[config.mk]
export PLATFORM = ihp-sg13g2
export DESIGN_NAME = fetch_controller
export DESIGN_NICKNAME = d
export VERILOG_FILES = /design/src/rtl/sirius_fetch_pkg.sv /design/src/rtl/fetch_hold_buffer.sv /design/src/rtl/fetch_controller.sv
export SDC_FILE = /design/constraint.sdc
export NUM_CORES = 1
export LEC_CHECK = 0
export BUFFER_PORTS_ARGS = -buffer_cell sg13g2_buf_2
export CAP_MARGIN = 20
export CORE_ASPECT_RATIO = 0.5
export CORE_MARGIN = 20
export CORE_UTILIZATION = 25
export DETAILED_ROUTE_END_ITERATION = 8
export SYNTH_ARGS = -nofsm -noshare
export SYNTH_HDL_FRONTEND = slang
export SYNTH_SLANG_ARGS = --single-unit
[constraint.sdc]
create_clock -name clk -period 2.88 [get_ports clk]
set_input_delay 0.144 -clock clk [delete_from_list [all_inputs] [get_ports clk]]
set_output_delay 0.144 -clock clk [all_outputs]
set_load 0.02 [all_outputs]
[src/rtl/sirius_fetch_pkg.sv]
// Shared types for the instruction fetch slice: FSM states, response record and PC stepping.
package sirius_fetch_pkg;

  typedef enum logic [2:0] {S_IDLE, S_REQ, S_WAIT, S_HOLD, S_KILL} fetch_state_t;

  localparam int unsigned FETCH_BYTES = 8;

  typedef struct packed {
    logic [63:0] data;
    logic [31:0] pc;
  } fetch_resp_t;

  // Next fetch block: align down to the 64-bit fetch unit, then step; wraps at 2^32.
  function automatic logic [31:0] next_fetch_pc(input logic [31:0] pc);
    return {pc[31:3], 3'b000} + 32'(FETCH_BYTES);
  endfunction

endpackage

[src/rtl/fetch_hold_buffer.sv]
// One-entry holding register for a response that arrived while the FIFO was full.
module fetch_hold_buffer
  import sirius_fetch_pkg::*;
(
  input  logic        clk,
  input  logic        rst_n,
  input  logic        load,
  input  logic        clear,
  input  fetch_resp_t load_data,
  output logic        valid,
  output fetch_resp_t data
);

  logic        valid_reg;
  fetch_resp_t data_reg;

  always_ff @(posedge clk) begin
    if (!rst_n) begin
      valid_reg <= 1'b0;
      data_reg  <= '0;
    end else if (clear) begin
      valid_reg <= 1'b0;
    end else if (load) begin
      valid_reg <= 1'b1;
      data_reg  <= load_data;
    end
  end

  assign valid = valid_reg;
  assign data  = data_reg;

endmodule

[src/rtl/fetch_controller.sv]
// Fetch sequencer feeding the dual-write instruction FIFO, with redirect flush/kill handling.
// Optional FETCH_PERF_EN adds request/kill/stall counters.
module fetch_controller
  import sirius_fetch_pkg::*;
#(
  parameter logic [31:0] RESET_PC = 32'hBFC0_0000
) (
  input  logic        clk,
  input  logic        rst_n,
  input  logic        redirect_valid,
  input  logic [31:0] redirect_pc,
  input  logic        redirect_keep_delay,
  output logic        imem_req,
  output logic [31:0] imem_addr,
  input  logic        imem_gnt,
  input  logic        imem_rvalid,
  input  logic [63:0] imem_rdata,
  input  logic        fifo_full,
  output logic        fifo_flush,
  output logic        fifo_flush_delay,
  output logic        fifo_write_en1,
  output logic        fifo_write_en2,
  output logic [31:0] fifo_write_data1,
  output logic [31:0] fifo_write_addr1,
  output logic [31:0] fifo_write_data2,
  output logic [31:0] fifo_write_addr2,
  output logic [31:0] fetch_pc
`ifdef FETCH_PERF_EN
  ,
  output logic [31:0] perf_req_cnt,
  output logic [31:0] perf_kill_cnt,
  output logic [31:0] perf_stall_cnt
`endif
);

  fetch_state_t state_reg, state_next;
  logic [31:0]  pc_reg, pc_next;
  logic         hold_load, hold_clear, hold_valid;
  fetch_resp_t  hold_data, write_src;
  logic         write_fire;

  fetch_hold_buffer u_hold (
    .clk       (clk),
    .rst_n     (rst_n),
    .load      (hold_load),
    .clear     (hold_clear),
    .load_data ('{data: imem_rdata, pc: pc_reg}),
    .valid     (hold_valid),
    .data      (hold_data)
  );

  always_ff @(posedge clk) begin
    if (!rst_n) begin
      state_reg <= S_IDLE;
      pc_reg    <= RESET_PC;
    end else begin
      state_reg <= state_next;
      pc_reg    <= pc_next;
    end
  end

  always_comb begin
    state_next       = state_reg;
    pc_next          = pc_reg;
    hold_load        = 1'b0;
    hold_clear       = 1'b0;
    write_fire       = 1'b0;
    write_src        = '0;
    imem_req         = 1'b0;
    imem_addr        = '0;
    fifo_flush       = 1'b0;
    fifo_flush_delay = 1'b0;
    fifo_write_en1   = 1'b0;
    fifo_write_en2   = 1'b0;
    fifo_write_data1 = '0;
    fifo_write_addr1 = '0;
    fifo_write_data2 = '0;
    fifo_write_addr2 = '0;

    case (state_reg)
      S_IDLE: if (!fifo_full) state_next = S_REQ;
      S_REQ: begin
        imem_req  = 1'b1;
        imem_addr = {pc_reg[31:3], 3'b000};
        if (imem_gnt) state_next = S_WAIT;
      end
      S_WAIT: begin
        if (imem_rvalid) begin
          pc_next = next_fetch_pc(pc_reg);
          if (!fifo_full) begin
            write_fire = 1'b1;
            write_src  = '{data: imem_rdata, pc: pc_reg};
            state_next = S_REQ;
          end else begin
            hold_load  = 1'b1;
            state_next = S_HOLD;
          end
        end
      end
      S_HOLD: begin
        if (!fifo_full && hold_valid) begin
          write_fire = 1'b1;
          write_src  = hold_data;
          hold_clear = 1'b1;
          state_next = S_REQ;
        end
      end
      S_KILL: if (imem_rvalid) state_next = S_REQ;
      default: state_next = S_IDLE;
    endcase

    // A redirect overrides everything; a response already owed by memory must be killed later.
    if (redirect_valid) begin
      fifo_flush       = 1'b1;
      fifo_flush_delay = redirect_keep_delay;
      write_fire       = 1'b0;
      hold_load        = 1'b0;
      hold_clear       = 1'b1;
      pc_next          = redirect_pc;
      if ((state_reg == S_WAIT && !imem_rvalid) ||
          (state_reg == S_REQ  && imem_gnt)     ||
          (state_reg == S_KILL && !imem_rvalid))
        state_next = S_KILL;
      else
        state_next = S_REQ;
    end

    if (write_fire) begin
      fifo_write_en1   = 1'b1;
      fifo_write_addr1 = write_src.pc;
      if (!write_src.pc[2]) begin
        fifo_write_en2   = 1'b1;
        fifo_write_data1 = write_src.data[31:0];
        fifo_write_data2 = write_src.data[63:32];
        fifo_write_addr2 = write_src.pc + 32'd4;
      end else begin
        fifo_write_data1 = write_src.data[63:32];
      end
    end
  end

  assign fetch_pc = pc_reg;

`ifdef FETCH_PERF_EN
  logic [31:0] perf_req_reg, perf_kill_reg, perf_stall_reg;

  always_ff @(posedge clk) begin
    if (!rst_n) begin
      perf_req_reg   <= '0;
      perf_kill_reg  <= '0;
      perf_stall_reg <= '0;
    end else begin
      if (state_reg == S_REQ && imem_gnt) perf_req_reg <= perf_req_reg + 32'd1;
      if (imem_rvalid && (state_reg == S_KILL || (state_reg == S_WAIT && redirect_valid)))
        perf_kill_reg <= perf_kill_reg + 32'd1;
      if (state_reg == S_HOLD) perf_stall_reg <= perf_stall_reg + 32'd1;
    end
  end

  assign perf_req_cnt   = perf_req_reg;
  assign perf_kill_cnt  = perf_kill_reg;
  assign perf_stall_cnt = perf_stall_reg;
`endif

endmodule

==> results_dict.tcl, run 1 <==
set metrics [dict create \
    status "complete, but fails checks" \
    violations "max-fanout violations" \
    vias 8041 \
    cts_inserted_buffers 49 \
    fmax_mhz 407 \
    drt_pass1_iterations 5 \
    vdd_ir_drop_max_mv 5.17 \
    critPathMaxStageDelay_ns 0.27 \
    hold_class "in -> reg" \
    p_leak_nw 2500 \
    maxCapViolations 0 \
    drive_gt1_share_pct 24.3 \
    synth.top_cells.by_count "147 x and2_1, 132 x dfrbpq_1, 103 x nor2_1" \
    grtUsagemetal2_pct 19.1 \
    dpl-instance-area_um2 18500 \
    fp.dieH_um 213 \
    required_ns 2.74 \
    antenna_left 0 \
    syn-cell-area_um2 15000 \
    grt_max_degree 17 \
    num_rows 45 \
    clk_pin_slew_ns 0.02 \
    critPathCaptureType "output pin" \
    n_fill_cell 3872 \
    wl_metal3_um 12400 \
    fin_area_um2 20800 \
    synth_warnings 1 \
    wl_metal4_um 1140 \
    worst_pin_slew_ns 0.443 \
    grt_pass1_vias 7938 \
    yosysMostFrequentCell "and2_1" \
    clk_path_buf_depth 3 \
    place.gp.congestion 0.458 \
    cts_tree "built" \
    finClkSkew_ns 0.00587 \
    synth_ff_type "dfrbpq_1" \
    startpoint_type "flop" \
    crit_path_max_fanout 8 \
    tap_cells 0 \
    synth_area_leaders "dfrbpq_1 43%, mux2_1 11%, and2_1 8.9%" \
    via_per_inst 5.54 \
    fin_crit_ns 2.46 \
    finalWirelength_um 40900 \
    nets 1553 \
    crit_type "reg -> out" \
    max_slew_margin_pct 82.4 \
    top_usage_layer "Metal2" \
    synth_sequential_area_ratio_pct 43.1 \
    p_per_area_nw_per_um2 294 \
    area_growth_pct 38.4 \
    setup-violations-final 0 \
    initial_core_util_pct 25.5 \
    ctsHoldBuffers 0 \
    multi_input_area_um2 7440 \
    grt_pass1_wl_um 60200 \
    gr-usage-metal4_pct 0 \
    cts_num_sinks 132 \
    wl_per_cell_um 28.2 \
    cp_slowest_cell "and3_1" \
    grtUsageTotal_pct 6.27 \
    syn_avg_cell_area_um2 15.6 \
    synth.distinct_cells 31 \
    largest_reg_flops 96 \
    coreArea_um2 58900 \
    setup_tns_ns 0 \
    cts-root-buf "buf_16" \
    synth_top_area_share_pct 43.1 \
    antenna_found_initial 0 \
    finalMaxSlewViolations 0 \
    insertion_delay_ns 0.28 \
    die_w_um 386 \
    drt_iter0_markers 512 \
    rsz0062_at_grt "no" \
    path_cells "nor2_1 -> and3_1 -> buf_1 -> buf_1 -> buf_1 -> buf_1 -> buf_1 -> buf_1 -> a22oi_1 -> o21ai_1 -> buf_2" \
    cts_setup_buffers 0 \
    dp_hpwl_um 33700 \
    ctsResizeCount 0 \
    gr-usage-metal3_pct 7.28 \
    synth_cells 962 \
    cp_common_cell "buf_1" \
    gr-total-overflow 0 \
    drv_fanout 1 \
    insertedDiodeCount 0 \
    fin_crit_sh_pct 85.4 \
    hold_viol_final 0 \
    drc 0 \
    io_pins 300 \
    io_buffers 296 \
    htreeDepth 5 \
    dieArea_um2 82400 \
    drt-metal2-wl_um 27400 \
    synth_top_cell_by_area "dfrbpq_1" \
    ys_ff_latch 132 \
    seqCellArea_um2 6470 \
    crit_arrival_ns 2.31 \
]
-- critical path, delay by kind of cell (launching register included) --
kind	cells	cell delay, ns
AOI/OAI and AO/OA	2	0.21
buffers and inverters	7	1.21
DFF	1	0.18
and+or+nand+nor	2	0.43
-- where the power goes --
group	switching [mW]	internal (mW)	total (mW)
logic	0.169	0.111	0.280
clock network	0.813	2.46	3.28
registers	0.0324	2.51	2.54
total	1.01	5.08	6.10
-- cells by family (layout without fill, tap and decap cells) --
kind of cell	after synthesis	after routing	share of synthesized area, %
buffers and inverters	124	481	7.19
multiplexers	94	94	11.4
AO/OA/AOI/OAI	212	212	14.4
AND/OR/NAND/NOR	377	377	21.8
flip-flops	132	132	43.1
other	2	135	0.0968
XOR/XNOR	21	21	2.03
-- final timing paths --
| check | from | to | slack [ns] | cells past startpoint |
|---|---|---|---|---|
| worst max-delay path | state_reg[0] | fifo_write_data1[16] | 0.42 | 11 |
| worst min-delay path | redirect_pc[15] | fetch_pc[15] | 0.06 | 3 |
| worst max register to register | state_reg[0] | u_hold.data[38] | 0.80 | 10 |
| worst min register to register | u_hold.valid | u_hold.valid | 0.31 | 2 |
-- per-stage QoR --
stage / setup WS [ns] / total power, mW / util [%] / hold WS [ns] / std cells
final: 0.422 / 6.10 / 35.3 / 0.0581 / 1452
after global routing: 0.176 / 6.25 / 35.3 / 0.0457 / 1452
after CTS: 0.425 / 6.12 / 35.3 / 0.0376 / 1452
after detailed placement: 0.696 / 2.84 / 31.5 / 0.302 / 1399
after global placement: 0.763 / 2.83 / 31.5 / 0.304 / 1399
after floorplan: 1.30 / 2.71 / - / 0.264 / 1095
-- per-layer routing --
| layer | share of wire (%) | vias up |
|---|---|---|
| Metal3 | 30 | 161 |
| Metal5 | 0 | - |
| Metal2 | 67 | 3634 |
| Metal4 | 2.8 | 0 |
| Metal1 | - | 4246 |
-- layout by cell type, fill, tap and decap left out --
cell type	count
buf_16	49
tiehi	132
mux2_1	94
nor2_1	103
nor4_2	2
xnor2_1	6
xor2_1	15
a21oi_1	30
buf_2	299
nor2b_2	2
nand2b_1	35
a22oi_1	102
and3_1	4
a221oi_1	1
dfrbpq_1	132
tielo	3
nand2_1	29
nand4_1	8
nor2b_1	8
and4_1	4
nor3_1	4
o21ai_1	67
nor2_2	1
nor4_1	4
buf_1	119
a21o_1	12
nand3_1	24
inv_1	14
and2_1	147
or2_1	2
-- layout make-up --
cell class | instances | area share, %
clock buffer | 49 | 10.7
clock inverter | 4 | 0.105
inverter | 10 | 0.262
multi-input combinational | 704 | 35.8
sequential | 132 | 31.1
tie | 135 | 4.72
timing repair buffer | 418 | 17.2
Power figures use the tool's default switching activity.
==> run 2: changes to the inputs <==
SYNTH_HIERARCHICAL = 1   (was default)
==> run 2 against run 1 <==
Effect of this change: the flow still finishes with violations (max-fanout violations); die area rose by 9.8%; clock skew shrank 0.0012 ns; routed wire length grew 13%; largest power group unchanged; non-clock buffer count rose by 18; synthesized area rose by 11%; worst setup slack got worse by 0.13 ns; worst hold slack worse by 0.012 ns; synthesized cell count is 16% higher; final cell count rose by 12%; combinational power up 34%.
==> results_dict.tcl, run 2 <==
set metrics [dict create \
    syn_avg_cell_area_um2 14.9 \
    die_w_um 406 \
    syn-cell-area_um2 16700 \
    hold_viol_final 0 \
    ctsHoldBuffers 0 \
    io_buffers 296 \
    wl_per_cell_um 28.4 \
    crit_path_max_fanout 8 \
    final_cell_mix "298 x buf_2, 213 x and2_1, 136 x buf_1" \
    antenna_found_initial 0 \
    grt_pass1_vias 9138 \
    synth_top_cell_by_area "dfrbpq_1" \
    required_ns 2.74 \
    htreeDepth 5 \
    via_per_inst 5.70 \
    largest_reg_flops 96 \
    worst_pin_slew_ns 0.414 \
    grt_pass1_wl_um 68300 \
    initial_core_util_pct 25.8 \
    vdd_ir_drop_max_mv 5.77 \
    synth.distinct_cells 37 \
    finalWirelength_um 46200 \
    synth_sequential_area_ratio_pct 38.7 \
    drive_gt1_share_pct 22.2 \
    finalMaxSlewViolations 0 \
    insertion_delay_ns 0.29 \
    holdWs_ns 0.0462 \
    tap_cells 0 \
    n_fill_cell 4289 \
    dp_hpwl_um 37800 \
    synth_top_area_share_pct 38.7 \
    place.gp.congestion 0.469 \
    p_sw_mw 1.11 \
    p_per_area_nw_per_um2 279 \
    startpoint_type "flop" \
    violations "max-fanout violations" \
    synth_area_leaders "dfrbpq_1 39%, and2_1 12%, mux2_1 9.8%" \
    intPower_mw 5.12 \
    p_leak_nw 2780 \
    drc 0 \
    grt_max_degree 17 \
    vias 9282 \
    io_pins 300 \
    synth_comb_area_leader "simple AND/OR/NAND/NOR gates" \
    hold_class "in -> reg" \
    cts_num_sinks 132 \
    crit_type "reg -> out" \
    status "complete, but fails checks" \
    crit_arrival_ns 2.45 \
    cts_tree "built" \
    clk_pin_slew_ns 0.02 \
    setup_tns_ns 0 \
    seq_power_share_pct 40.9 \
    synth_warnings 4 \
    fin_crit_ns 2.59 \
    dieArea_um2 90400 \
    synth.top_cells.by_count "213 x and2_1, 132 x dfrbpq_1, 115 x nor2_1" \
    cts_setup_buffers 0 \
    maxCapViolations 0 \
    ctsResizeCount 0 \
    grtUsageTotal_pct 6.46 \
    clk_path_buf_depth 3 \
    fmax_mhz 386 \
    synthMuxAreaShare_pct 10.5 \
    layout_commonest_cell "buf_2" \
    sw_frac_of_total_pct 17.9 \
    dp_slack_ns 0.618 \
    critPathCaptureType "output pin" \
    area_growth_pct 33.7 \
    pwr-share-clk_pct 53.1 \
    synthXorXnorAreaFrac_pct 1.65 \
    yosysMostFrequentCell "and2_1" \
    drv_fanout 1 \
    nets 1728 \
    ys_ff_latch 132 \
    insertedDiodeCount 0 \
    fp.dieH_um 223 \
    setup_slack_ns 0.287 \
    final_cells 1627 \
    combPwrFrac_pct 6.0 \
    drt_pass1_iterations 5 \
    setup-violations-final 0 \
    cts-root-buf "buf_16" \
    drt_iter0_markers 620 \
    dpl.cell_count 1574 \
    rsz0062_at_grt "no" \
    synth_ff_type "dfrbpq_1" \
    power_mw 6.24 \
    synth_compound_area_share_pct 12.5 \
    fin_crit_sh_pct 90.0 \
    coreArea_um2 64900 \
    yosys.area_share.simple_pct 27.6 \
    cts_inserted_buffers 49 \
    gr-total-overflow 0 \
    synth_cells 1119 \
    num_rows 47 \
    max_slew_margin_pct 83.5 \
    finClkSkew_ns 0.00463 \
    antenna_left 0 \
]
-- run 2: changes by cell type after synthesis, sizes merged, moves of 10 or more --
cell / before / now
and2: 147 / 213
nor3: 4 / 40
inv: 10 / 37
or3: 0 / 15
xor2: 15 / 1
nor2: 104 / 116
xnor2: 6 / 18
nor4: 6 / 17
o21ai: 67 / 57
-- run 2: layout make-up --
type | instances | area [um2] | area share [%]
Multi-Input combinational cell | 834 | 8740 | 39.1
Sequential cell | 132 | 6470 | 28.9
Timing Repair Buffer | 436 | 3720 | 16.6
Clock buffer | 49 | 2220 | 9.94
Tie cell | 135 | 980 | 4.38
Inverter | 37 | 201 | 0.901
Clock inverter | 4 | 21.8 | 0.0974
-- run 2: power groups by stage --
stage / combinational, mW / sequential, mW / clock (mW)
finish: 0.374 / 2.55 / 3.31
global route: 0.410 / 2.55 / 3.44
CTS: 0.372 / 2.55 / 3.35
detailed placement: 0.370 / 2.56 / 0
global placement: 0.367 / 2.56 / 0
floorplan: 0.212 / 2.56 / 0
-- run 2: layer usage --
metal	track usage (%)	vias to the layer above	wire length (um)
Metal4	0.253	4	1980
Metal5	0	-	36
Metal2	19.2	4213	29400
Metal1	-	4806	-
Metal3	7.83	259	14900
-- run 2: per-stage QoR --
step	instance area (um2)	utilization, %
finish	22400	34.4
global route	22400	34.4
CTS	22400	34.4
detailed placement	20100	31.0
global placement	20100	31.0
floorplan	17700	-
-- run 2: path summary, 6_finish.rpt --
path	startpoint	to	slack, ns	cells after the start
min reg2reg	u_hold/valid	u_hold/valid	0.32	2
min	redirect_pc[3]	fetch_pc[3]	0.05	3
max reg2reg	state_reg[1]	u_hold/data[95]	0.72	8
max	state_reg[2]	fifo_write_data1[20]	0.29	12
-- run 2: kinds of logic after synthesis --
group                  count (synthesis)
AND/OR/NAND/NOR                      514
AO/OA/AOI/OAI                        205
buffers and inverters                150
flip-flops                           132
multiplexers                          96
XOR/XNOR                              19
other                                  3
-- run 2: critical path, cell delays in order (launching register included) --
cell and delay (ns):
dfrbpq_1 0.21, buf_1 0.16, nand2b_1 0.23, nor2_2 0.21, buf_1 0.20, buf_1 0.20, buf_1 0.20, buf_1 0.17
buf_1 0.18, a22oi_1 0.12, nand2b_1 0.10, o21ai_1 0.05, buf_2 0.12
==> run 3: changes to the inputs <==
CORE_MARGIN = 24   (was 20)
==> run 3 against run 2 <==
Effect of this change: the run still ends with max-fanout violations unresolved; sequential share of layout area shrank 0.052 points; fmax is 1.9% higher; clock power barely moved; first-iteration DRC count shrank 5.0%; global-route usage hardly changed; worst setup slack better by 0.047 ns; final cell count is 0.37% higher; non-clock buffer count rose by 6; clock skew grew 0.0021 ns.
==> results_dict.tcl, run 3 (synthesis gave the netlist of run 2 again) <==
set metrics [dict create \
    status "complete, but fails checks" \
    violations "max-fanout violations" \
    drt_iter0_markers 589 \
    fin_crit_ns 2.55 \
    setup-violations-final 0 \
    fmax_mhz 393 \
    maxCapViolations 0 \
    crit_arrival_ns 2.40 \
    critPathTopFamily "buffers and inverters" \
    gr-total-overflow 0 \
    fin_crit_sh_pct 88.4 \
    io_pins 300 \
    cts-root-buf "buf_16" \
    clk_pin_slew_ns 0.02 \
    worst-path-buf-inv 6 \
    wl_per_cell_um 29.7 \
    finClkSkew_ns 0.00672 \
    critPathCaptureType "output pin" \
    drt_pass1_iterations 5 \
    required_ns 2.74 \
    power_mw 6.23 \
    critPathMaxStageDelay_ns 0.28 \
    insertedDiodeCount 0 \
    worst_pin_slew_ns 0.470 \
    drc 0 \
    clk_path_buf_depth 3 \
    cts_inserted_buffers 49 \
    setup_tns_ns 0 \
    antenna_found_initial 0 \
    grt_pass1_wl_um 71400 \
    ctsHoldBuffers 0 \
    grt_pass1_vias 9209 \
    io_buffers 296 \
    path_cells "nand3b_1 -> nor2_1 -> buf_1 -> buf_1 -> buf_1 -> buf_1 -> buf_1 -> a22oi_1 -> nand2b_1 -> o21ai_1 -> buf_2" \
    finalWirelength_um 48500 \
    fp.dieH_um 231 \
    crit_path_max_fanout 8 \
    p_per_area_nw_per_um2 278 \
    hold_viol_final 0 \
    antenna_left 0 \
    p_leak_nw 2780 \
    cts_num_sinks 132 \
    dp_hpwl_um 40000 \
    ctsResizeCount 0 \
    place.gp.congestion 0.457 \
    htreeDepth 5 \
    final_cell_mix "300 x buf_2, 213 x and2_1, 141 x buf_1" \
    die_w_um 414 \
    grt_max_degree 17 \
    cts_setup_buffers 0 \
    initial_core_util_pct 25.7 \
    drive_gt1_share_pct 22.2 \
    vdd_ir_drop_max_mv 4.19 \
    crit_type "reg -> out" \
    num_rows 47 \
    dieArea_um2 95500 \
    coreArea_um2 65000 \
    largest_reg_flops 96 \
    cp_slowest_cell "nand3b_1" \
    holdWs_ns 0.0374 \
    tap_cells 0 \
    insertion_delay_ns 0.29 \
    hold_class "in -> reg" \
    rsz0062_at_grt "no" \
    startpoint_type "flop" \
    area_growth_pct 33.9 \
    dpl-instance-area_um2 20100 \
    cts_tree "built" \
    cp_common_cell "buf_1" \
    finalMaxSlewViolations 0 \
    layout_commonest_cell "buf_2" \
    max_slew_margin_pct 81.3 \
    grtUsageTotal_pct 6.45 \
    vias 9341 \
    drv_fanout 1 \
    nets 1734 \
    via_per_inst 5.72 \
    fin_area_um2 22400 \
]
## run 3: cell count changes in the layout (fill, tap and decap cells not counted)
cell   before  now
buf_1     136  141
buf_2     298  300
buf_4       2    1
## run 3: worst paths after layout
| path | cells after the start | end | slack [ns] | startpoint |
|---|---|---|---|---|
| max | 11 | fifo_write_data1[20] | 0.33 | state_reg[1] |
| min | 3 | fetch_pc[9] | 0.04 | redirect_pc[9] |
| max reg2reg | 7 | u_hold/data[95] | 0.85 | state_reg[1] |
| min reg2reg | 2 | u_hold/valid | 0.32 | u_hold/valid |
## run 3: where the power goes
part	internal [mW]	switching (mW)
logic	0.144	0.232
registers	2.51	0.0361
clock network	2.46	0.839
total	5.12	1.11
## run 3: area by class of cell
class | instances | area (um2)
Clock buffer | 49 | 2220
Clock inverter | 4 | 21.8
Sequential cell | 132 | 6470
Inverter | 37 | 201
Fill cell | 4289 | 42600
Tie cell | 135 | 980
Multi-Input combinational cell | 834 | 8740
Timing Repair Buffer | 442 | 3760
## run 3: worst reg2reg max path, delay by kind of cell (launching register included)
kind	cells	stage delay (ns)
mux	1	0.22
simple gates	4	0.95
flops	1	0.23
buf+inv	2	0.51
## run 3: metrics by stage
stage	instances	utilization, %	worst slack, ns
3_3_place_gp	1580	31.0	0.800
2_1_floorplan	1251	-	1.25
6_report	1633	34.5	0.335
5_1_grt	1633	34.5	0.0811
4_1_cts	1633	34.5	0.332
3_5_place_dp	1580	31.0	0.671
## run 3: layer usage
| layer | track usage [%] | wire, um | part of all wire (%) |
|---|---|---|---|
| Metal5 | 0 | 0 | 0 |
| Metal2 | 19.2 | 31000 | 64 |
| Metal4 | 0.100 | 2200 | 4.5 |
| Metal3 | 7.71 | 15300 | 32 |
